Note: the PDK is modified. The flow below ran on IHP SG13G2 with a modified .lib file, in which the cells' delays, pin capacitances and power were randomly rescaled. The results are therefore not those of the original IHP SG13G2. The other PDK files (.lef, .gds, wire RC) are unchanged.

[src/rtl/rwc_multi_ctrl_if.sv]
// Challenge, BRAM and response signals for the RWC PUF controller.
// slave = controller side, master = sequencer/BRAM/consumer side.
interface rwc_multi_ctrl_if #(
    parameter int DATA_W = 32,
    parameter int ADDR_W = 10
);
    logic              cha_valid;
    logic              cha_ready;
    logic [DATA_W-1:0] cha_data;
    logic [ADDR_W-1:0] cha_addr;
    logic              bram_wea;
    logic [ADDR_W-1:0] bram_addra;
    logic [DATA_W-1:0] bram_dina;
    logic [ADDR_W-1:0] bram_addrb;
    logic [DATA_W-1:0] bram_doutb;
    logic              rsp_valid;
    logic              rsp_ready;
    logic [DATA_W-1:0] rsp_data;
    logic [DATA_W-1:0] rsp_mask;

    modport slave (
        input  cha_valid, cha_data, cha_addr, bram_doutb, rsp_ready,
        output cha_ready, bram_wea, bram_addra, bram_dina, bram_addrb,
               rsp_valid, rsp_data, rsp_mask
    );

    modport master (
        output cha_valid, cha_data, cha_addr, bram_doutb, rsp_ready,
        input  cha_ready, bram_wea, bram_addra, bram_dina, bram_addrb,
               rsp_valid, rsp_data, rsp_mask
    );
endinterface

[src/rtl/rwc_multi_ctrl.sv]
// Read-write-collision PUF controller: REPEAT same-address write/read collisions
// per challenge, per-bit one-counting, majority response plus stability mask.
module rwc_multi_ctrl #(
    parameter int                DATA_W    = 32,
    parameter int                ADDR_W    = 10,
    parameter int                REPEAT    = 8,
    parameter logic [DATA_W-1:0] CLEAR_VAL = '0
) (
    input  logic                clk,
    input  logic                rst,
    rwc_multi_ctrl_if.slave     bus
);
    localparam int CNT_W = $clog2(REPEAT + 1);

    typedef enum logic [2:0] {IDLE, PRE, COL, CAP, FIN, OUT} state_t;

    state_t                        r_state, w_next;
    logic [ADDR_W-1:0]             r_addr;
    logic [DATA_W-1:0]             r_data;
    logic [DATA_W-1:0][CNT_W-1:0]  r_ones;
    logic [CNT_W-1:0]              r_rep;
    logic                          r_rsp_valid;
    logic [DATA_W-1:0]             r_rsp_data, r_rsp_mask;

    logic                          w_accept, w_rsp_fire, w_last;
    logic                          w_wea;
    logic [DATA_W-1:0]             w_dina, w_maj, w_stab;

    assign w_accept   = (r_state == IDLE) && bus.cha_valid;
    assign w_rsp_fire = r_rsp_valid && bus.rsp_ready;
    assign w_last     = (r_rep + CNT_W'(1)) == CNT_W'(REPEAT);

    // 2*ones > REPEAT evaluated one bit wider so the doubling cannot wrap
    always_comb begin
        w_maj  = '0;
        w_stab = '0;
        for (int i = 0; i < DATA_W; i++) begin
            w_maj[i]  = {r_ones[i], 1'b0} > (CNT_W + 1)'(REPEAT);
            w_stab[i] = (r_ones[i] == '0) || (r_ones[i] == CNT_W'(REPEAT));
        end
    end

    always_comb begin
        w_next = r_state;
        w_wea  = 1'b0;
        w_dina = CLEAR_VAL;
        case (r_state)
            IDLE: if (w_accept) w_next = PRE;
            PRE: begin
                w_wea  = 1'b1;
                w_next = COL;
            end
            COL: begin
                w_wea  = 1'b1;
                w_dina = r_data;
                w_next = CAP;
            end
            CAP:  w_next = w_last ? FIN : PRE;
            FIN: begin
                w_wea  = 1'b1;
                w_next = OUT;
            end
            OUT:  if (w_rsp_fire) w_next = IDLE;
            default: w_next = IDLE;
        endcase
    end

    always_ff @(posedge clk) begin
        if (rst) begin
            r_state     <= IDLE;
            r_addr      <= '0;
            r_data      <= '0;
            r_ones      <= '0;
            r_rep       <= '0;
            r_rsp_valid <= 1'b0;
            r_rsp_data  <= '0;
            r_rsp_mask  <= '0;
        end else begin
            r_state <= w_next;
            case (r_state)
                IDLE: if (w_accept) begin
                    r_addr <= bus.cha_addr;
                    r_data <= bus.cha_data;
                    r_ones <= '0;
                    r_rep  <= '0;
                end
                CAP: begin
                    for (int i = 0; i < DATA_W; i++)
                        r_ones[i] <= r_ones[i] + CNT_W'(bus.bram_doutb[i]);
                    r_rep <= r_rep + CNT_W'(1);
                end
                FIN: begin
                    r_rsp_data <= w_maj;
                    r_rsp_mask <= w_stab;
                end
                default: ;
            endcase
            // valid trails OUT entry by one cycle: accept-to-valid is 3*REPEAT+2
            r_rsp_valid <= (r_state == OUT) && !w_rsp_fire;
        end
    end

    assign bus.cha_ready  = (r_state == IDLE);
    assign bus.bram_wea   = w_wea;
    assign bus.bram_addra = r_addr;
    assign bus.bram_addrb = r_addr;
    assign bus.bram_dina  = w_dina;
    assign bus.rsp_valid  = r_rsp_valid;
    assign bus.rsp_data   = r_rsp_data;
    assign bus.rsp_mask   = r_rsp_mask;
endmodule

[src/flat_wrapper.sv]
// flat-port wrapper written by rule: the top's interface ports become plain ports
module rwc_multi_ctrl_flat 
#(
    parameter int                DATA_W    = 32,
    parameter int                ADDR_W    = 10,
    parameter int                REPEAT    = 8,
    parameter logic [DATA_W-1:0] CLEAR_VAL = '0
)
  (clk, rst, bus_cha_valid, bus_cha_data, bus_cha_addr, bus_bram_doutb, bus_rsp_ready, bus_cha_ready, bus_bram_wea, bus_bram_addra, bus_bram_dina, bus_bram_addrb, bus_rsp_valid, bus_rsp_data, bus_rsp_mask);
  rwc_multi_ctrl_if #(.DATA_W(DATA_W), .ADDR_W(ADDR_W)) bus_i ();
  input  logic clk;
  input  logic rst;
  input wire logic [$bits(bus_i.cha_valid)-1:0] bus_cha_valid;
  input wire logic [$bits(bus_i.cha_data)-1:0] bus_cha_data;
  input wire logic [$bits(bus_i.cha_addr)-1:0] bus_cha_addr;
  input wire logic [$bits(bus_i.bram_doutb)-1:0] bus_bram_doutb;
  input wire logic [$bits(bus_i.rsp_ready)-1:0] bus_rsp_ready;
  output wire logic [$bits(bus_i.cha_ready)-1:0] bus_cha_ready;
  output wire logic [$bits(bus_i.bram_wea)-1:0] bus_bram_wea;
  output wire logic [$bits(bus_i.bram_addra)-1:0] bus_bram_addra;
  output wire logic [$bits(bus_i.bram_dina)-1:0] bus_bram_dina;
  output wire logic [$bits(bus_i.bram_addrb)-1:0] bus_bram_addrb;
  output wire logic [$bits(bus_i.rsp_valid)-1:0] bus_rsp_valid;
  output wire logic [$bits(bus_i.rsp_data)-1:0] bus_rsp_data;
  output wire logic [$bits(bus_i.rsp_mask)-1:0] bus_rsp_mask;
  assign bus_i.cha_valid = bus_cha_valid;
  assign bus_i.cha_data = bus_cha_data;
  assign bus_i.cha_addr = bus_cha_addr;
  assign bus_i.bram_doutb = bus_bram_doutb;
  assign bus_i.rsp_ready = bus_rsp_ready;
  assign bus_cha_ready = bus_i.cha_ready;
  assign bus_bram_wea = bus_i.bram_wea;
  assign bus_bram_addra = bus_i.bram_addra;
  assign bus_bram_dina = bus_i.bram_dina;
  assign bus_bram_addrb = bus_i.bram_addrb;
  assign bus_rsp_valid = bus_i.rsp_valid;
  assign bus_rsp_data = bus_i.rsp_data;
  assign bus_rsp_mask = bus_i.rsp_mask;
  rwc_multi_ctrl #(.DATA_W(DATA_W), .ADDR_W(ADDR_W), .REPEAT(REPEAT), .CLEAR_VAL(CLEAR_VAL)) u_core (.clk(clk), .rst(rst), .bus(bus_i));
endmodule
[config.mk]
export PLATFORM = ihp-sg13g2
export DESIGN_NAME = rwc_multi_ctrl_flat
export DESIGN_NICKNAME = d
export VERILOG_FILES = /design/src/rtl/rwc_multi_ctrl_if.sv /design/src/rtl/rwc_multi_ctrl.sv /design/src/flat_wrapper.sv
export SDC_FILE = /design/constraint.sdc
export NUM_CORES = 1
export LEC_CHECK = 0
export BUFFER_PORTS_ARGS = -buffer_cell sg13g2_buf_2
export CORE_ASPECT_RATIO = 1.25
export CORE_MARGIN = 20
export CORE_UTILIZATION = 52
export DETAILED_ROUTE_END_ITERATION = 8
export LIB_FILES = /design/modified/sg13g2_stdcell_typ_1p20V_25C.lib
export PLACE_DENSITY = 0.78
export SYNTH_ARGS = -nofsm -noshare
export SYNTH_HDL_FRONTEND = slang
export SYNTH_SLANG_ARGS = --single-unit
[constraint.sdc]
create_clock -name clk -period 1.2 [get_ports clk]
set_clock_uncertainty 0.2 [all_clocks]
set_input_delay 0.18 -clock clk [delete_from_list [all_inputs] [get_ports clk]]
set_output_delay 0.18 -clock clk [all_outputs]
set_load 0.02 [all_outputs]
[ihp-sg13g2_excerpts/config.mk]
# Some lines of ihp-sg13g2/config.mk
# A value set with ?= is a default, which the design's own settings replace.
export DONT_USE_CELLS += \
sg13g2_lgcp_1 \
sg13g2_sighold \
sg13g2_slgcp_1 \
sg13g2_dfrbp_2
export IO_PLACER_V ?= Metal2
export IO_PLACER_H ?= Metal3
export CORE_MARGIN ?= 17.5
export PLACE_DENSITY ?= 0.65
export MIN_ROUTING_LAYER    ?= Metal2
export MAX_ROUTING_LAYER    ?= Metal5
[ihp-sg13g2_excerpts/tech.lef]
# Some lines of ihp-sg13g2/lef/sg13g2_tech.lef
LAYER Metal1
  TYPE ROUTING ;
  DIRECTION HORIZONTAL ;
  PITCH 0.42 ;
  WIDTH 0.16 ;
END Metal1
LAYER Metal2
  TYPE ROUTING ;
  DIRECTION VERTICAL ;
  PITCH 0.48 ;
  WIDTH 0.20 ;
END Metal2
LAYER Metal3
  TYPE ROUTING ;
  DIRECTION HORIZONTAL ;
  PITCH 0.42 ;
  WIDTH 0.20 ;
END Metal3
LAYER Metal4
  TYPE ROUTING ;
  DIRECTION VERTICAL ;
  PITCH 0.48 ;
  WIDTH 0.20 ;
END Metal4
LAYER Metal5
  TYPE ROUTING ;
  DIRECTION HORIZONTAL ;
  PITCH 0.42 ;
  WIDTH 0.20 ;
END Metal5
# Some lines of ihp-sg13g2/lef/sg13g2_stdcell.lef
SITE CoreSite
  CLASS CORE ;
  SIZE 0.48 BY 3.78 ;
END CoreSite
[ihp-sg13g2_excerpts/setRC.tcl]
# Some lines of ihp-sg13g2/setRC.tcl
# kohm/um and pF/um, for estimates until the routed wires are extracted.
set_layer_rc -layer Metal2 -resistance 2.53519E-03 -capacitance 1.69121E-04
set_layer_rc -layer Metal3 -resistance 1.54329E-03 -capacitance 1.82832E-04
set_layer_rc -layer Metal4 -resistance 6.31424E-04 -capacitance 1.66454E-04
set_layer_rc -layer Metal5 -resistance 6.84051E-04 -capacitance 8.57431E-05
set_wire_rc -signal -resistance 2.07259E-03 -capacitance 1.73072E-04
set_wire_rc -clock -resistance 2.48603E-03 -capacitance 1.44812E-04
[ihp-sg13g2_excerpts/modified/cells.lib]
/* Modified .lib (not the original IHP SG13G2 values) */
/* An excerpt, not the whole library; the values are the modified ones that the flow read. Cells:
   for some kinds of gate, the type with the most total area after synthesis of the first run. Some
   cells of the worst setup path after layout of the first run are included. Some of that path's
   arcs have their delay table, with only the index points near the path's slews and loads. Further
   tables are examples, with their first few index points only. Everything else is left out. */
/* /design/modified/sg13g2_stdcell_typ_1p20V_25C.lib (modified) */
library (sg13g2_stdcell_typ_1p20V_25C) {
  delay_model : table_lookup;
  capacitive_load_unit (1,pf);
  leakage_power_unit : "1pW";
  time_unit : "1ns";
  voltage_unit : "1V";
  input_threshold_pct_fall : 50;
  input_threshold_pct_rise : 50;
  nom_voltage : 1.2;
  output_threshold_pct_fall : 50;
  output_threshold_pct_rise : 50;
  slew_lower_threshold_pct_fall : 20;
  slew_lower_threshold_pct_rise : 20;
  slew_upper_threshold_pct_fall : 80;
  slew_upper_threshold_pct_rise : 80;
  power_lut_template (POWER_7x7ds1) {
    variable_1 : input_transition_time;
    variable_2 : total_output_net_capacitance;
  }
  lu_table_template (TIMING_DELAY_7x7ds1) {
    variable_1 : input_net_transition;
    variable_2 : total_output_net_capacitance;
  }
  power_lut_template (passive_POWER_7x1ds1) {
    variable_1 : input_transition_time;
  }
  cell (sg13g2_a21oi_1) {
    area : 9.072;
    cell_leakage_power : 238.112;
    pin (Y) {
      direction : "output";
      function : "!((A1*A2)+B1)";
      timing () {
        related_pin : "A1";
        timing_sense : negative_unate;
        timing_type : combinational;
        cell_rise (TIMING_DELAY_7x7ds1) {
          index_1 ("0.0186, 0.0966, 0.174");
          index_2 ("0.001, 0.0234, 0.039");
          values ( \
            "0.032368, 0.123305, 0.185428", \
            "0.050127, 0.145702, 0.208117", \
            "0.0598483, 0.164532, 0.227741" \
          );
        }
      }
      internal_power () {
        related_pin : "B1";
        rise_power (POWER_7x7ds1) {
          index_1 ("0.0186, 0.0966");
          index_2 ("0.001, 0.0234");
          values ( \
            "0.00324103, 0.00388768", \
            "0.00315512, 0.00352801" \
          );
        }
      }
    }
    pin (A1) {
      direction : "input";
      capacitance : 0.00283308;
    }
    pin (A2) {
      direction : "input";
      capacitance : 0.00286652;
    }
    pin (B1) {
      direction : "input";
      capacitance : 0.00270559;
    }
  }
  cell (sg13g2_and2_1) {
    area : 9.072;
    pin (X) {
      direction : "output";
      function : "(A*B)";
      timing () {
        related_pin : "B";
        timing_sense : positive_unate;
        timing_type : combinational;
        cell_rise (TIMING_DELAY_7x7ds1) {
          index_1 ("0.0186, 0.0966, 0.174");
          index_2 ("0.001, 0.0234, 0.039");
          values ( \
            "0.0595261, 0.117354, 0.153969", \
            "0.0854969, 0.143988, 0.18065", \
            "0.103202, 0.1627, 0.19941" \
          );
        }
      }
    }
    pin (A) {
      direction : "input";
      capacitance : 0.00233916;
    }
    pin (B) {
      direction : "input";
      capacitance : 0.00233323;
    }
  }
  cell (sg13g2_and3_1) {
    area : 12.7008;
    cell_leakage_power : 178.928;
    pin (X) {
      direction : "output";
      function : "(A*B*C)";
    }
    pin (A) {
      direction : "input";
      capacitance : 0.00233286;
    }
    pin (B) {
      direction : "input";
      capacitance : 0.00231326;
    }
    pin (C) {
      direction : "input";
      capacitance : 0.00232068;
    }
  }
  cell (sg13g2_buf_1) {
    area : 7.2576;
    cell_leakage_power : 164.372;
    pin (X) {
      direction : "output";
      function : "A";
    }
    pin (A) {
      direction : "input";
      capacitance : 0.00178808;
    }
  }
  cell (sg13g2_buf_16) {
    area : 45.36;
    pin (X) {
      direction : "output";
      function : "A";
      timing () {
        related_pin : "A";
        timing_sense : positive_unate;
        timing_type : combinational;
        cell_rise (TIMING_DELAY_7x7ds1) {
          index_1 ("0.0186, 0.0966, 0.174");
          index_2 ("0.001, 0.3744, 0.624");
          values ( \
            "0.0374996, 0.0870611, 0.116582", \
            "0.0627187, 0.11308, 0.142538", \
            "0.0790774, 0.130789, 0.160117" \
          );
        }
      }
    }
    pin (A) {
      direction : "input";
      capacitance : 0.0134694;
    }
  }
  cell (sg13g2_buf_2) {
    area : 9.072;
    pin (X) {
      direction : "output";
      function : "A";
      timing () {
        related_pin : "A";
        timing_sense : positive_unate;
        timing_type : combinational;
        cell_fall (TIMING_DELAY_7x7ds1) {
          index_1 ("0.0186, 0.0966");
          index_2 ("0.001, 0.0468");
          values ( \
            "0.040902, 0.0821206", \
            "0.0652102, 0.1073" \
          );
        }
      }
    }
    pin (A) {
      direction : "input";
      capacitance : 0.00206922;
    }
  }
  cell (sg13g2_buf_8) {
    area : 23.5872;
    pin (X) {
      direction : "output";
      function : "A";
      timing () {
        related_pin : "A";
        timing_sense : positive_unate;
        timing_type : combinational;
        cell_rise (TIMING_DELAY_7x7ds1) {
          index_1 ("0.0186, 0.0966, 0.174");
          index_2 ("0.001, 0.1872");
          values ( \
            "0.0374332, 0.0862364", \
            "0.0627646, 0.112356", \
            "0.0792449, 0.130152" \
          );
        }
      }
    }
    pin (A) {
      direction : "input";
      capacitance : 0.00676697;
    }
  }
  cell (sg13g2_dfrbpq_1) {
    area : 48.9888;
    cell_leakage_power : 719.828;
    pin (Q) {
      direction : "output";
      function : "IQ";
      timing () {
        related_pin : "CLK";
        timing_sense : non_unate;
        timing_type : rising_edge;
        cell_fall (TIMING_DELAY_7x7ds1) {
          index_1 ("0.0186, 0.0966, 0.174");
          index_2 ("0.001, 0.0234");
          values ( \
            "0.178971, 0.242577", \
            "0.222597, 0.286349", \
            "0.251925, 0.315644" \
          );
        }
      }
    }
    pin (CLK) {
      direction : "input";
      capacitance : 0.0026035;
      internal_power () {
        rise_power (passive_POWER_7x1ds1) {
          index_1 ("0.0186, 0.0966, 0.174");
          values ( \
            "0.0152446, 0.0147115, 0.0147479" \
          );
        }
      }
    }
    pin (D) {
      direction : "input";
      capacitance : 0.00133444;
    }
    pin (RESET_B) {
      direction : "input";
      capacitance : 0.00478146;
    }
    ff (IQ,IQN) {
      clear : "RESET_B'";
      clocked_on : "CLK";
      next_state : "D";
    }
  }
  cell (sg13g2_inv_1) {
    area : 5.4432;
    cell_leakage_power : 112.146;
    pin (Y) {
      direction : "output";
      function : "!(A)";
      timing () {
        related_pin : "A";
        timing_sense : negative_unate;
        timing_type : combinational;
        cell_rise (TIMING_DELAY_7x7ds1) {
          index_1 ("0.0186, 0.0966, 0.174");
          index_2 ("0.001, 0.0234, 0.039");
          values ( \
            "0.0201534, 0.083199, 0.125574", \
            "0.0390367, 0.124831, 0.168895", \
            "0.0484701, 0.157809, 0.207012" \
          );
        }
      }
    }
    pin (A) {
      direction : "input";
      capacitance : 0.00283878;
    }
  }
  cell (sg13g2_mux2_1) {
    area : 18.144;
    cell_leakage_power : 603.531;
    pin (X) {
      direction : "output";
      function : "(!S*A0)+(S*A1)";
      timing () {
        related_pin : "A0";
        timing_sense : positive_unate;
        timing_type : combinational;
        cell_rise (TIMING_DELAY_7x7ds1) {
          index_1 ("0.0186, 0.0966");
          index_2 ("0.001, 0.0234");
          values ( \
            "0.0940926, 0.1782", \
            "0.136389, 0.220893" \
          );
        }
      }
    }
    pin (A0) {
      direction : "input";
      capacitance : 0.00286397;
    }
    pin (A1) {
      direction : "input";
      capacitance : 0.00297115;
    }
    pin (S) {
      direction : "input";
      capacitance : 0.00520182;
    }
  }
  cell (sg13g2_nand2_1) {
    area : 7.2576;
    cell_leakage_power : 171.428;
    pin (Y) {
      direction : "output";
      function : "!(A*B)";
      timing () {
        related_pin : "A";
        timing_sense : negative_unate;
        timing_type : combinational;
        cell_rise (TIMING_DELAY_7x7ds1) {
          index_1 ("0.0186, 0.0966, 0.174");
          index_2 ("0.001, 0.0234");
          values ( \
            "0.0190831, 0.0729627", \
            "0.0367127, 0.108791", \
            "0.0455106, 0.137179" \
          );
        }
      }
    }
    pin (A) {
      direction : "input";
      capacitance : 0.00253962;
    }
    pin (B) {
      direction : "input";
      capacitance : 0.00262075;
    }
  }
  cell (sg13g2_nor2_1) {
    area : 7.2576;
    cell_leakage_power : 165.018;
    pin (Y) {
      direction : "output";
      function : "!(A+B)";
    }
    pin (A) {
      direction : "input";
      capacitance : 0.00340556;
    }
    pin (B) {
      direction : "input";
      capacitance : 0.00326935;
    }
  }
  cell (sg13g2_nor3_2) {
    area : 16.3296;
    pin (Y) {
      direction : "output";
      function : "!(A+B+C)";
      timing () {
        related_pin : "A";
        timing_sense : negative_unate;
        timing_type : combinational;
        cell_rise (TIMING_DELAY_7x7ds1) {
          index_1 ("0.0186, 0.0966, 0.174");
          index_2 ("0.001, 0.0468");
          values ( \
            "0.0698204, 0.274513", \
            "0.0948904, 0.301871", \
            "0.109775, 0.323608" \
          );
        }
      }
    }
    pin (A) {
      direction : "input";
      capacitance : 0.00645085;
    }
    pin (B) {
      direction : "input";
      capacitance : 0.00644202;
    }
    pin (C) {
      direction : "input";
      capacitance : 0.00624047;
    }
  }
  cell (sg13g2_o21ai_1) {
    area : 9.072;
    cell_leakage_power : 179.829;
    pin (Y) {
      direction : "output";
      function : "!((A1+A2)*B1)";
      timing () {
        related_pin : "A1";
        timing_sense : negative_unate;
        timing_type : combinational;
        cell_rise (TIMING_DELAY_7x7ds1) {
          index_1 ("0.0186, 0.0966");
          index_2 ("0.001, 0.0234, 0.039");
          values ( \
            "0.0447838, 0.14983, 0.221759", \
            "0.0638834, 0.171541, 0.24366" \
          );
        }
      }
      internal_power () {
        related_pin : "B1";
        rise_power (POWER_7x7ds1) {
          index_1 ("0.0186, 0.0966");
          index_2 ("0.001, 0.0234");
          values ( \
            "0.00139817, 0.00182217", \
            "0.00127155, 0.00162731" \
          );
        }
      }
    }
    pin (A1) {
      direction : "input";
      capacitance : 0.00350641;
    }
    pin (A2) {
      direction : "input";
      capacitance : 0.00347422;
    }
    pin (B1) {
      direction : "input";
      capacitance : 0.00333802;
    }
  }
  cell (sg13g2_or4_1) {
    area : 14.5152;
    cell_leakage_power : 153.895;
    pin (X) {
      direction : "output";
      function : "(A+B+C+D)";
      timing () {
        related_pin : "A";
        timing_sense : positive_unate;
        timing_type : combinational;
        cell_rise (TIMING_DELAY_7x7ds1) {
          index_1 ("0.0186, 0.0966");
          index_2 ("0.001, 0.0234");
          values ( \
            "0.071603, 0.145422", \
            "0.117268, 0.190925" \
          );
        }
      }
    }
    pin (A) {
      direction : "input";
      capacitance : 0.00232906;
    }
    pin (B) {
      direction : "input";
      capacitance : 0.00224744;
    }
    pin (C) {
      direction : "input";
      capacitance : 0.00221795;
    }
    pin (D) {
      direction : "input";
      capacitance : 0.00214406;
    }
  }
  cell (sg13g2_tiehi) {
    area : 7.2576;
    cell_leakage_power : 98.7124;
    pin (L_HI) {
      direction : "output";
      function : "1";
    }
  }
  cell (sg13g2_xnor2_1) {
    area : 14.5152;
    cell_leakage_power : 348.633;
    pin (Y) {
      direction : "output";
      function : "!(A^B)";
      timing () {
        related_pin : "A";
        timing_sense : non_unate;
        timing_type : combinational;
        cell_rise (TIMING_DELAY_7x7ds1) {
          index_1 ("0.0186, 0.0966, 0.174");
          index_2 ("0.001, 0.0234, 0.039");
          values ( \
            "0.0375333, 0.128626, 0.190679", \
            "0.0565371, 0.150822, 0.213127", \
            "0.0683426, 0.169993, 0.232836" \
          );
        }
      }
    }
    pin (A) {
      direction : "input";
      capacitance : 0.00567801;
    }
    pin (B) {
      direction : "input";
      capacitance : 0.00513919;
    }
  }
}
(results with the modified .lib)
## Yosys cells after proc, flatten, opt, wreduce, memory -nomap -nowiden

Index checks and enable logic that the tools add are counted.

- Register bits after elaboration: 242
- Input bits: 78
- Logic and storage cells: 228

- Add/subtract/negate cells: 33
- Order comparisons: 32
- Equal/unequal tests: 40
- Multiplexer cells: 10
- Reduce and logical (&&, ||, !) cells: 74

Operators with widths:

| kind | number |
|---|---|
| case mux 128 bit (2 select lines) | 1 |
| > comparator 5 x 4 -> 1 bit, second input constant | 32 |
| == test 4 bit, second input constant | 33 |
| adder 4 x 1 -> 4 bit | 32 |
| logical NOT 4 bit | 32 |
| 2-to-1 mux 128 bit | 1 |
| logical OR 1 bit | 32 |
| 2-to-1 mux 32 bit | 1 |
| case mux 3 bit (6 select lines) | 1 |
| 2-to-1 mux 3 bit | 3 |
| case mux 4 bit (2 select lines) | 1 |
| == test 3 x 2 -> 1 bit, second input constant | 2 |
| == test 3 bit, second input constant | 2 |
| AND reduction 2 bit | 3 |
| adder 4 x 1 -> 4 bit, second input constant | 1 |
| 2-to-1 mux 4 bit | 1 |
| != test 2 x 1 -> 1 bit, second input constant | 2 |
| == test 3 x 1 -> 1 bit, second input constant | 1 |
| logical AND 1 bit | 3 |
| logical NOT 3 bit | 1 |
| OR reduction 3 bit | 1 |
| nonzero test 2 bit | 1 |
| logical NOT 1 bit | 1 |
| 2-to-1 mux 1 bit | 1 |

## Longest topological paths before layout

Gate-level depths: netlist of the first run.

- Word-level depth: 4
- Mapped depth: 10

## Worst setup path before layout of the first run

OpenSTA, ideal clock, no wires.

- Kind: register -> register
- Start: register u_core.r_state[0]
- End: register u_core.r_ones[103] (netlist bit)
- Library setup time: 144 ps
- Data arrival time: 826 ps
- Data required time: 856 ps
- Setup slack: 30 ps
- Stages on the path, launching flop included: 10
- Buffers on the path: 4
- Clock period less this slack: 1,170 ps
- Cells stage by stage: dfrbpq_1 > buf_16 > or3_1 > buf_4 > inv_8 > nand2_2 > buf_8 > buf_16 > and3_1 > mux2_1

- Cells in the longest elaborated chain, start to end: 4
- Elaborated cells between the ends (all ways): 7
- Those cells by class: 2 x eq/ne; 1 x mux; 4 x reduce/logical

RTL lines:

| what | RTL line | text |
|---|---|---|
| start: declaration | rwc_multi_ctrl.sv:17 | `state_t r_state, w_next;` |
| start signal: assignment | rwc_multi_ctrl.sv:79 | `r_state <= w_next;` |
| logical NOT 3 bit (*) | - |  |
| via bus_cha_ready | flat_wrapper.sv:18 | `output wire logic [$bits(bus_i.cha_ready)-1:0] bus_cha_ready;` |
| logical AND 1 bit | rwc_multi_ctrl.sv:29 | `assign w_accept = (r_state == IDLE) && bus.cha_valid;` |
| != test 2 x 1 -> 1 bit (no line) | - |  |
| AND reduction 2 bit (no line) | - |  |
| end signal: indexed assignment | rwc_multi_ctrl.sv:89 | `r_ones[i] <= r_ones[i] + CNT_W'(bus.bram_doutb[i]);` |
| end: declaration | rwc_multi_ctrl.sv:20 | `logic [DATA_W-1:0][CNT_W-1:0] r_ones;` |

Mark *: on every way through the listed nets, which the timed path passes. The rest lies on a longest branch.
A chain may end at the register's enable or synchronous reset.

## Worst setup path in the final report of the first run

- Start: register u_core.r_state[0]
- End: output bus_bram_dina[4]

- Cells in the longest elaborated chain, start to end: 2

RTL lines:

| what | RTL line | text |
|---|---|---|
| == test 3 x 2 -> 1 bit | rwc_multi_ctrl.sv:47 | `case (r_state)` |
| 2-to-1 mux 32 bit | rwc_multi_ctrl.sv:47 |  |
| end: declaration | flat_wrapper.sv:21 | `output wire logic [$bits(bus_i.bram_dina)-1:0] bus_bram_dina;` |

No other way between the ends.

## The excerpt's cells in the synthesized netlist of the first run

Cells by type:

| library cell | number | area (µm²) |
|---|---|---|
| dfrbpq_1 | 242 | 11,855.3 |
| a21oi_1 | 240 | 2,177.3 |
| o21ai_1 | 199 | 1,805.3 |
| nand2_1 | 180 | 1,306.4 |
| buf_1 | 168 | 1,219.3 |
| nor2_1 | 96 | 696.7 |
| mux2_1 | 32 | 580.6 |
| or4_1 | 32 | 464.5 |
| and3_1 | 31 | 393.7 |
| buf_2 | 38 | 344.7 |
| and2_1 | 37 | 335.7 |
| buf_16 | 5 | 226.8 |
| inv_1 | 37 | 201.4 |
| buf_8 | 8 | 188.7 |
| nor3_2 | 2 | 32.7 |
| xnor2_1 | 2 | 29.0 |
| tiehi | 1 | 7.3 |
| other types (14) | 136 | 1,418.8 |
| all cells | 1,486 | 23,284.2 |

## Slew, load and delay along the final worst setup path of the first run

Loads are pin plus wire capacitance. Wire resistance can move a delay away from a plain table lookup.

- Kind: register -> output
- Clock arrival at the launching flip-flop: 0.1729 ns

Arc by arc:

| library cell | arc | transitions | wire delay to the input (ns) | input transition (ns) | load capacitance (pF) | arc delay (ns) | output arrival (ns) |
|---|---|---|---|---|---|---|---|
| dfrbpq_1 | CLK to Q | rise to fall | 0.0000 | 0.0161 | 0.0083 | 0.1982 | 0.3711 |
| buf_2 | A to X | fall to fall | 0.0001 | 0.0397 | 0.0226 | 0.0668 | 0.4379 |
| buf_2 | A to X | fall to fall | 0.0004 | 0.0314 | 0.0168 | 0.0590 | 0.4974 |
| nor3_2 | A to Y | fall to rise | 0.0002 | 0.0254 | 0.0096 | 0.1104 | 0.6080 |
| buf_8 | A to X | rise to rise | 0.0001 | 0.0941 | 0.1046 | 0.0871 | 0.6952 |
| buf_16 | A to X | rise to rise | 0.0045 | 0.0451 | 0.0439 | 0.0517 | 0.7514 |
| and2_1 | B to X | rise to rise | 0.0007 | 0.0171 | 0.0254 | 0.1210 | 0.8732 |
| buf_8 | A to X | rise to rise | 0.0009 | 0.0938 | 0.0283 | 0.0689 | 0.9430 |

- Data arrival time: 0.9437 ns
- Data required time: 0.8200 ns
- Setup slack: -0.1237 ns

(results with the modified .lib)
==> impl_metrics.json, run 1 <==
{
  "worst_ep_required_time_ns": 0.82,
  "cts_root_buffer": "buf_8",
  "drt_iter0_drc": 1077,
  "slowest_delay_ns": 0.20,
  "synthToLayoutAreaGrowth_pct": 43.0,
  "ir_drop_v": 0.0209,
  "yosysSeqAreaShare": 0.509,
  "power_uw": 32400,
  "die-area_mm2": 0.0634,
  "overflow": 0,
  "final_max_slew_viol_count": 0,
  "end_kind": "output pin",
  "drt_wl_total_mm": 61.6,
  "tap_cells": 0,
  "critPathSlowestCell": "dfrbpq_1",
  "setup_viol": 163,
  "crit_buf_inv": 5,
  "syn_area_per_cell_um2": 15.7,
  "insertedDiodeCount": 0,
  "ios": 197,
  "clockBufferDepth": 3,
  "synth.cell_area_mm2": 0.0233,
  "clk_latency_ns": 0.17,
  "die_h_um": 277,
  "min_path_type": "input pin to register",
  "routedWlPerCell_um": 29.1,
  "final_common_cell": "tiehi",
  "initial_core_util": 0.535,
  "critPathMaxFanout": 8,
  "vias": 12700,
  "status": "complete, but fails checks",
  "yosysWarnings": 1,
  "fmaxAchievable_mhz": 755,
  "nFillCells": 1615,
  "violations": "setup timing",
  "cap_violations": 0,
  "core_mm2": 0.0435,
  "layout_common_cells": "242 x tiehi, 241 x dfrbpq_1, 211 x buf_2",
  "gp_congestion": 0.503,
  "clk_pin_slew_ns": 0.02,
  "viasPerCell": 6.02,
  "ys_ff_latch": 242,
  "h-tree-depth": 3,
  "tightest_slew_ns": 0.205,
  "syn-instance-count": 1486,
  "cts_tree": "done",
  "first_global_vias": 11800,
  "die_x_um": 229,
  "powerDensity_mw_per_mm2": 974,
  "fanout_violations": 0,
  "nets": 2194,
  "period_needed_ns": 1.32,
  "post-route-util": 0.766,
  "antenna_found_initial": 0,
  "grt_setup_unrepaired": "yes",
  "cts_buffers": 40,
  "crit_arrival_ns": 0.94,
  "relSlewSlack": 0.918,
  "drtPass1Iterations": 5,
  "critPathLaunchType": "register",
  "synthDistinctLibCells": 31,
  "io_buffers": 196,
  "ant_nets": 0,
  "path_class": "register to output pin",
  "finalHoldViolations": 0,
  "post-route-drc-count": 0,
  "pre_cts_slack_ns": -0.0687,
  "drive_gt1_frac": 0.277,
  "p_leak_uw": 1.59,
  "grt_use_total": 0.111,
  "grt_max_degree": 9,
  "core.rowCount": 61,
  "crit_chain": "buf_2, buf_2, nor3_2, buf_8, buf_16, and2_1, buf_8",
  "fin_crit_sh": 1.10,
  "cts_num_sinks": 242,
  "setup_slack_ns": -0.124,
  "grt_first_pass_wirelength_mm": 82.9,
  "cp_top_family": "buffers and inverters",
  "dp_hpwl_mm": 37.3
}
[worst reg2reg max path: stages (launching register included)]
cell	delay, ns
dfrbpq_2	0.21
buf_1	0.04
or3_1	0.17
buf_8	0.06
buf_8	0.05
nor2_2	0.05
buf_8	0.06
buf_1	0.05
buf_2	0.06
buf_8	0.06
nand2_2	0.07
a21oi_2	0.06
[synthesized netlist by cell type (all sizes together)]
| master | n | area (µm²) |
|---|---|---|
| nor4 | 1 | 10.9 |
| or3 | 1 | 12.7 |
| buf | 230 | 2140 |
| nand2 | 181 | 1320 |
| nand4 | 32 | 348 |
| and2 | 37 | 336 |
| nor2b | 36 | 327 |
| nor3 | 5 | 59.9 |
| a22oi | 1 | 10.8 |
| dfrbpq | 242 | 11900 |
| inv | 38 | 220 |
| o21ai | 199 | 1810 |
| a21oi | 240 | 2180 |
| a221oi | 2 | 29.0 |
| xnor2 | 2 | 29.0 |
| nand3 | 33 | 299 |
| nand3b | 6 | 76.2 |
| mux2 | 32 | 581 |
| nor2 | 103 | 773 |
| a21o | 1 | 12.7 |
| or4 | 32 | 464 |
| tiehi | 1 | 7.26 |
| and3 | 31 | 394 |
[per-stage QoR]
step / hold WS, ns / instance area (µm²) / TNS, ns / std cells
5_1_grt: 0.0261 / 33300 / -14.23 / 2116
3_5_place_dp: 0.0875 / 26600 / -1.62 / 1936
3_3_place_gp: 0.0865 / 26600 / -0.516 / 1936
2_1_floorplan: 0.0697 / 25000 / 0 / 1727
4_1_cts: 0.00884 / 30600 / -1.81 / 2068
6_report: 0.0236 / 33300 / -5.73 / 2116
[logic make-up (layout without fill, tap and decap cells)]
| logic type | Yosys count | after routing | synth area share |
|---|---|---|---|
| AO/OA/AOI/OAI | 443 | 443 | 0.173 |
| XOR/XNOR | 2 | 2 | 0.00125 |
| buffers and inverters | 268 | 657 | 0.101 |
| flip-flops | 242 | 242 | 0.509 |
| multiplexers | 32 | 32 | 0.0249 |
| other | 1 | 242 | 0.000312 |
| AND/OR/NAND/NOR | 498 | 498 | 0.190 |
[per-layer routing]
metal / GRT usage / routed length [µm] / part of all wire / up-vias
Metal2: 0.307 / 34200 / 0.56 / 5919
Metal1: - / - / - / 6195
Metal4: 0.00716 / 5540 / 0.090 / 2
Metal5: 0 / 6 / 0.000097 / -
Metal3: 0.146 / 21800 / 0.35 / 617
[final timing paths]
| path | startpoint | endpoint | slack [ns] | cells past startpoint |
|---|---|---|---|---|
| max reg2reg | u_core.r_state[1]$_SDFFE_PP0P_ | u_core.r_data[28]$_SDFFE_PP0P_ | -0.08 | 11 |
| min reg2reg | u_core.bus.rsp_mask[27]$_SDFFE_PP0P_ | u_core.bus.rsp_mask[27]$_SDFFE_PP0P_ | 0.09 | 2 |
| min | bus_cha_valid | u_core.r_state[2]$_SDFFE_PP0P_ | 0.02 | 3 |
| max | u_core.r_state[0]$_SDFFE_PP0P_ | bus_bram_dina[4] | -0.12 | 7 |
[flip-flops by register name, indices dropped and copies added (netlist names)]
signal,flops
u_core.bus.bram_addra,10
u_core.bus.rsp_data,32
u_core.bus.rsp_mask,32
u_core.bus.rsp_valid,1
u_core.r_data,32
u_core.r_ones,128
u_core.r_rep,4
u_core.r_state,3
[where the power goes]
part           total, µW  internal, µW  switching (µW)
Sequential         17000         16700             341
Clock               7650          5420            2230
Combinational       7740          4450            3290
Total              32400         26600            5860
[what timing repair did]
item                       CTS  global route
hold endpoints to repair   106             0
setup buffers               14            54
gates resized for setup    121           362
pin swaps                   12           149
hold buffers                76             0
setup endpoints to repair  125           244
[cell type report]
class / count / area (µm²) / share of cell area
Clock buffer: 42 / 1710 / 0.0513
Inverter: 38 / 234 / 0.00703
Tie cell: 242 / 1760 / 0.0527
Timing Repair Buffer: 577 / 7850 / 0.236
Multi-Input combinational cell: 975 / 9890 / 0.297
Sequential cell: 242 / 11900 / 0.356
Note: power is estimated with default switching activity, not from simulation.
==> run 2: changes to the inputs <==
--- a/config.mk
+++ b/config.mk
@@ -12,6 +12,7 @@
 export DETAILED_ROUTE_END_ITERATION = 8
 export LIB_FILES = /design/modified/sg13g2_stdcell_typ_1p20V_25C.lib
 export PLACE_DENSITY = 0.78
+export SETUP_SLACK_MARGIN = 0.5
 export SYNTH_ARGS = -nofsm -noshare
 export SYNTH_HDL_FRONTEND = slang
 export SYNTH_SLANG_ARGS = --single-unit
(results with the modified .lib)
==> impl_metrics.json, run 2 (synthesized netlist as in run 1, its figures left out) <==
{
  "drtPass1Iterations": 4,
  "die_x_um": 229,
  "fmaxAchievable_mhz": 756,
  "layout_common_cells": "242 x tiehi, 199 x o21ai_1, 196 x dfrbpq_1",
  "ant_nets": 0,
  "initial_core_util": 0.535,
  "path_class": "register to register",
  "status": "complete, but fails checks",
  "nets": 2215,
  "drt_iter0_drc": 1076,
  "h-tree-depth": 3,
  "tightest_slew_ns": 0.205,
  "setup_slack_ns": -0.123,
  "clk_pin_slew_ns": 0.02,
  "tap_cells": 0,
  "setup_viol": 194,
  "period_needed_ns": 1.32,
  "r2r_end": "u_core.r_ones[5]$_SDFFE_PP0P_",
  "ios": 197,
  "grt_setup_unrepaired": "yes",
  "worst_ep_required_time_ns": 1.03,
  "cap_violations": 0,
  "grt_first_pass_wirelength_mm": 87.8,
  "ir_drop_v": 0.0139,
  "final_common_cell": "tiehi",
  "clockBufferDepth": 3,
  "cts_num_sinks": 242,
  "r2r_cells": 10,
  "crit_arrival_ns": 1.15,
  "cts_hold_buf": 42,
  "io_buffers": 196,
  "finalHoldViolations": 58,
  "viasPerCell": 6.27,
  "power.switching_uw": 6390,
  "die_h_um": 277,
  "die-area_mm2": 0.0634,
  "critPathMaxFanout": 7,
  "post-route-drc-count": 0,
  "p_comb_frac": 0.278,
  "swShare": 0.185,
  "vias": 13400,
  "seq_power_share": 0.498,
  "cts_tree": "done",
  "insertedDiodeCount": 0,
  "post-route-util": 0.794,
  "power_uw": 34500,
  "clk_latency_ns": 0.18,
  "core_mm2": 0.0435,
  "routedWlPerCell_um": 32.7,
  "nFillCells": 1507,
  "grt_max_degree": 9,
  "cts_root_buffer": "buf_8",
  "cts_buffers": 40,
  "end_kind": "register",
  "relSlewSlack": 0.918,
  "top_register": "u_core.r_ones",
  "grt_use_total": 0.119,
  "largest_reg_flops": 128,
  "holdWs_ns": -0.0400,
  "fin_crit_sh": 1.10,
  "critPathLaunchType": "register",
  "dp_hpwl_mm": 38.7,
  "fanout_violations": 0,
  "final_max_slew_viol_count": 0,
  "reg2reg_from": "u_core.r_state[1]$_SDFFE_PP0P_",
  "drive_gt1_frac": 0.337,
  "violations": "hold timing, setup timing",
  "drt_wl_total_mm": 69.8,
  "min_from": "bus_bram_doutb[31]",
  "clock_power_share": 0.224,
  "antenna_found_initial": 0,
  "r2r_slack_ns": -0.12,
  "core.rowCount": 61,
  "min_to": "u_core.r_ones[124]$_SDFFE_PP0P_",
  "p_int_uw": 28100,
  "first_global_vias": 12000,
  "synthToLayoutAreaGrowth_pct": 48.4,
  "gp_congestion": 0.505,
  "powerDensity_mw_per_mm2": 997,
  "min_path_type": "input pin to register",
  "p_leak_uw": 1.53,
  "overflow": 0,
  "holdPathStages": 3
}
run 2: changes by cell type in the layout (fill, tap and decap cells not counted), moves of 32 or more:
cell / previous run / this run
buf_1: 163 / 195
buf_2: 211 / 165
buf_8: 94 / 153
dfrbpq_1: 241 / 196
dfrbpq_2: 1 / 46
dlygate4sd3_1: 76 / 42
run 2: area by class of cell:
class / instances / area, µm² / share of cell area
Sequential cell: 242 / 11900 / 0.345
Tie cell: 242 / 1760 / 0.0508
Multi-Input combinational cell: 975 / 10100 / 0.293
Inverter: 38 / 245 / 0.00709
Timing Repair Buffer: 598 / 8770 / 0.254
Clock buffer: 42 / 1710 / 0.0495
run 2: worst max-delay path by stage:
| stage | cells past startpoint | end | from | slack (ns) |
|---|---|---|---|---|
| global placement | 7 | u_core.r_ones[105]$_SDFFE_PP0P_ | u_core.r_state[0]$_SDFFE_PP0P_ | -0.02 |
| finish | 10 | u_core.r_ones[5]$_SDFFE_PP0P_ | u_core.r_state[1]$_SDFFE_PP0P_ | -0.12 |
| global route | 9 | bus_bram_dina[6] | u_core.r_state[1]$_SDFFE_PP0P_ | -0.19 |
| detailed placement | 7 | u_core.r_ones[109]$_SDFFE_PP0P_ | u_core.r_state[0]$_SDFFE_PP0P_ | -0.05 |
| CTS | 9 | bus_bram_dina[1] | u_core.r_state[1]$_SDFFE_PP0P_ | -0.09 |
| floorplan | 9 | u_core.r_ones[39]$_SDFFE_PP0P_ | u_core.r_state[0]$_SDFFE_PP0P_ | 0.04 |
run 2: per-layer routing:
layer / wire, µm / track usage / vias up
Metal5: 84 / 0 / -
Metal4: 8050 / 0.00805 / 14
Metal3: 25100 / 0.160 / 858
Metal2: 36600 / 0.327 / 6294
Metal1: - / - / 6243
run 2: through the flow:
stage               setup WS (ns)  instance area, µm²  TNS [ns]  cells
global placement          -0.0247               26900    -0.171   1942
finish                     -0.123               34600     -8.47   2137
detailed placement        -0.0514               26900     -1.62   1942
CTS                       -0.0885               32200     -3.84   2064
global route               -0.188               34600    -19.50   2137
floorplan                  0.0405               25700         0   1727
run 2: worst max-delay path, cell delays in order (launching register included):
cell and delay [ns]:
dfrbpq_2 0.21, buf_1 0.05, or3_1 0.16, buf_8 0.06
inv_8 0.02, buf_8 0.04, a22oi_1 0.09, buf_8 0.09
buf_16 0.05, o21ai_1 0.12, a21oi_1 0.08
run 2: repair_timing:
| item | in CTS | in global routing |
|---|---|---|
| setup buffers | 38 | 73 |
| hold endpoints to repair | 105 | 63 |
| resized for setup | 358 | 262 |
| pin swaps | 81 | 88 |
| endpoints found under the setup margin | 361 | 361 |
run 2: power by group through the flow:
stage          Sequential [µW]  Combinational, µW  Clock, µW
4_1_cts                  17000               7430       7640
6_report                 17200               9580       7710
3_3_place_gp             17000               4230          0
3_5_place_dp             17100               4320          0
2_1_floorplan            17300               3150          0
5_1_grt                  17200               9970       8010
==> run 3: changes to the inputs <==
--- a/config.mk
+++ b/config.mk
@@ -6,10 +6,10 @@
 export NUM_CORES = 1
 export LEC_CHECK = 0
 export BUFFER_PORTS_ARGS = -buffer_cell sg13g2_buf_2
-export CORE_ASPECT_RATIO = 1.25
 export CORE_MARGIN = 20
 export CORE_UTILIZATION = 52
 export DETAILED_ROUTE_END_ITERATION = 8
+export GPL_TIMING_DRIVEN = 0
 export LIB_FILES = /design/modified/sg13g2_stdcell_typ_1p20V_25C.lib
 export PLACE_DENSITY = 0.78
 export SETUP_SLACK_MARGIN = 0.5
(results with the modified .lib)
==> impl_metrics.json, run 3 (synthesized netlist as in run 1, its figures left out) <==
{
  "nets": 2262,
  "die_x_um": 252,
  "overflow": 0,
  "drt_wl_total_mm": 84.1,
  "cts_hold_buf": 41,
  "final_common_cell": "tiehi",
  "io_buffers": 164,
  "p_int_uw": 29100,
  "final_max_slew_viol_count": 0,
  "critPathMaxFanout": 7,
  "die-area_mm2": 0.0633,
  "period_needed_ns": 1.43,
  "post-route-drc-count": 0,
  "violations": "hold timing, setup timing",
  "grt_max_degree": 9,
  "setup_slack_ns": -0.230,
  "grt_setup_unrepaired": "yes",
  "seq_power_share": 0.471,
  "gp_congestion": 0.499,
  "h-tree-depth": 3,
  "core_mm2": 0.0439,
  "grt_first_pass_wirelength_mm": 101,
  "die_h_um": 252,
  "finalHoldViolations": 29,
  "initial_core_util": 0.530,
  "relSlewSlack": 0.923,
  "final_cells": 2184,
  "cts_num_sinks": 242,
  "fin_crit_sh": 1.19,
  "vias": 14800,
  "swShare": 0.197,
  "power.switching_uw": 7140,
  "dr_wl_metal3_mm": 30.7,
  "top_register": "u_core.r_ones",
  "place_inst": 1979,
  "tap_cells": 0,
  "cap_violations": 0,
  "fmaxAchievable_mhz": 699,
  "clock_power_share": 0.219,
  "drt_iter0_drc": 1673,
  "clk_pin_slew_ns": 0.02,
  "largest_reg_flops": 128,
  "post-route-util": 0.827,
  "nFillCells": 1301,
  "tightest_slew_ns": 0.193,
  "layout_common_cells": "242 x tiehi, 229 x dfrbpq_1, 217 x buf_1",
  "critPathLaunchType": "register",
  "drtPass1Iterations": 5,
  "fanout_violations": 0,
  "p_comb_frac": 0.310,
  "min_path_type": "input pin to register",
  "status": "complete, but fails checks",
  "worst_ep_required_time_ns": 1.03,
  "wl_metal2_mm": 40.9,
  "end_kind": "register",
  "crit_arrival_ns": 1.26,
  "metal4WireLength_mm": 12.4,
  "placed_area_mm2": 0.0279,
  "ios": 197,
  "routedWlPerCell_um": 38.5,
  "first_global_vias": 12800,
  "holdWs_ns": -0.0400,
  "core.rowCount": 55,
  "viasPerCell": 6.79,
  "ir_drop_v": 0.0142,
  "grt_use_total": 0.141,
  "dp_hpwl_mm": 44.0,
  "cts_root_buffer": "buf_8",
  "drive_gt1_frac": 0.314,
  "powerDensity_mw_per_mm2": 997,
  "r2r_slack_ns": -0.23,
  "cts_buffers": 40,
  "cts_tree": "done",
  "p_leak_uw": 1.49,
  "clockBufferDepth": 3,
  "maxUsedRoutingLayer": "Metal5",
  "ant_nets": 0,
  "setup_viol": 267,
  "clk_latency_ns": 0.18,
  "insertedDiodeCount": 0,
  "path_class": "register to register",
  "finalInstanceArea_mm2": 0.0363,
  "synthToLayoutAreaGrowth_pct": 55.9,
  "antenna_found_initial": 0
}
run 3: cell count changes in the layout (fill, tap and decap cells not counted), moves of 8 or more:
cell / change
buf_4: -8
nand2_1: +47
a21oi_2: +24
dfrbpq_1: +33
a21oi_1: -24
buf_8: -37
dfrbpq_2: -33
buf_16: +57
buf_1: +22
nand2_2: -47
buf_2: +14
run 3: power groups by stage:
stage	registers, µW	logic (µW)	clock network [µW]
after floorplan	17300	3150	0
after global placement	17000	4950	0
after detailed placement	17000	5380	0
after CTS	16900	8650	7660
after global routing	17100	11600	8120
final	17000	11200	7920
run 3: timing repair:
action                                  in CTS  in global routing
hold endpoints to repair                   105                 48
setup buffers                               76                 46
gates resized for setup                    403                238
gates cloned                                 0                  0
endpoints found under the setup margin     361                361
pin swaps                                   55                 86
run 3: layout make-up:
cell class	instances	area (µm²)	area share
multi-input cells	975	10100	0.278
inverters	38	245	0.00675
tie cells	242	1760	0.0484
flip-flops and latches	242	11900	0.327
clock buffers	42	1710	0.0471
repair buffers	415	7300	0.201
plain buffers	230	3330	0.0919
run 3: per-layer routing:
layer / GRT usage / vias to the layer above
Metal5: 0 / -
Metal4: 0.0181 / 19
Metal3: 0.195 / 1339
Metal2: 0.373 / 7129
Metal1: - / 6338
run 3: stage by stage:
| step | hold WS (ns) | setup WS (ns) | power, µW | TNS (ns) |
|---|---|---|---|---|
| after floorplan | 0.0697 | 0.0405 | 20400 | 0 |
| after global placement | 0.0875 | -0.0501 | 22000 | -0.596 |
| after detailed placement | 0.0908 | -0.595 | 22400 | -85.43 |
| after CTS | -0.0557 | -0.0988 | 33300 | -9.95 |
| after global routing | -0.0520 | -0.279 | 36800 | -43.56 |
| final | -0.0400 | -0.230 | 36200 | -33.42 |
run 3: final timing paths:
path | startpoint | end | cells past startpoint
setup reg to reg | u_core.r_state[1]$_SDFFE_PP0P_ | u_core.r_ones[119]$_SDFFE_PP0P_ | 12
hold / removal | bus_bram_doutb[23] | u_core.r_ones[92]$_SDFFE_PP0P_ | 3
setup / recovery | u_core.r_state[1]$_SDFFE_PP0P_ | u_core.r_ones[119]$_SDFFE_PP0P_ | 12
hold reg to reg | u_core.bus.rsp_mask[26]$_SDFFE_PP0P_ | u_core.bus.rsp_mask[26]$_SDFFE_PP0P_ | 2
run 3: critical path, cell delays in order, from the launching register on:
cell and delay [ns]:
dfrbpq_2 0.23, buf_2 0.07, or3_1 0.18, buf_8 0.06, inv_8 0.02, nand2_2 0.04
buf_8 0.05, buf_16 0.05, buf_16 0.05, buf_16 0.05, buf_1 0.05, and3_1 0.08
mux2_1 0.14
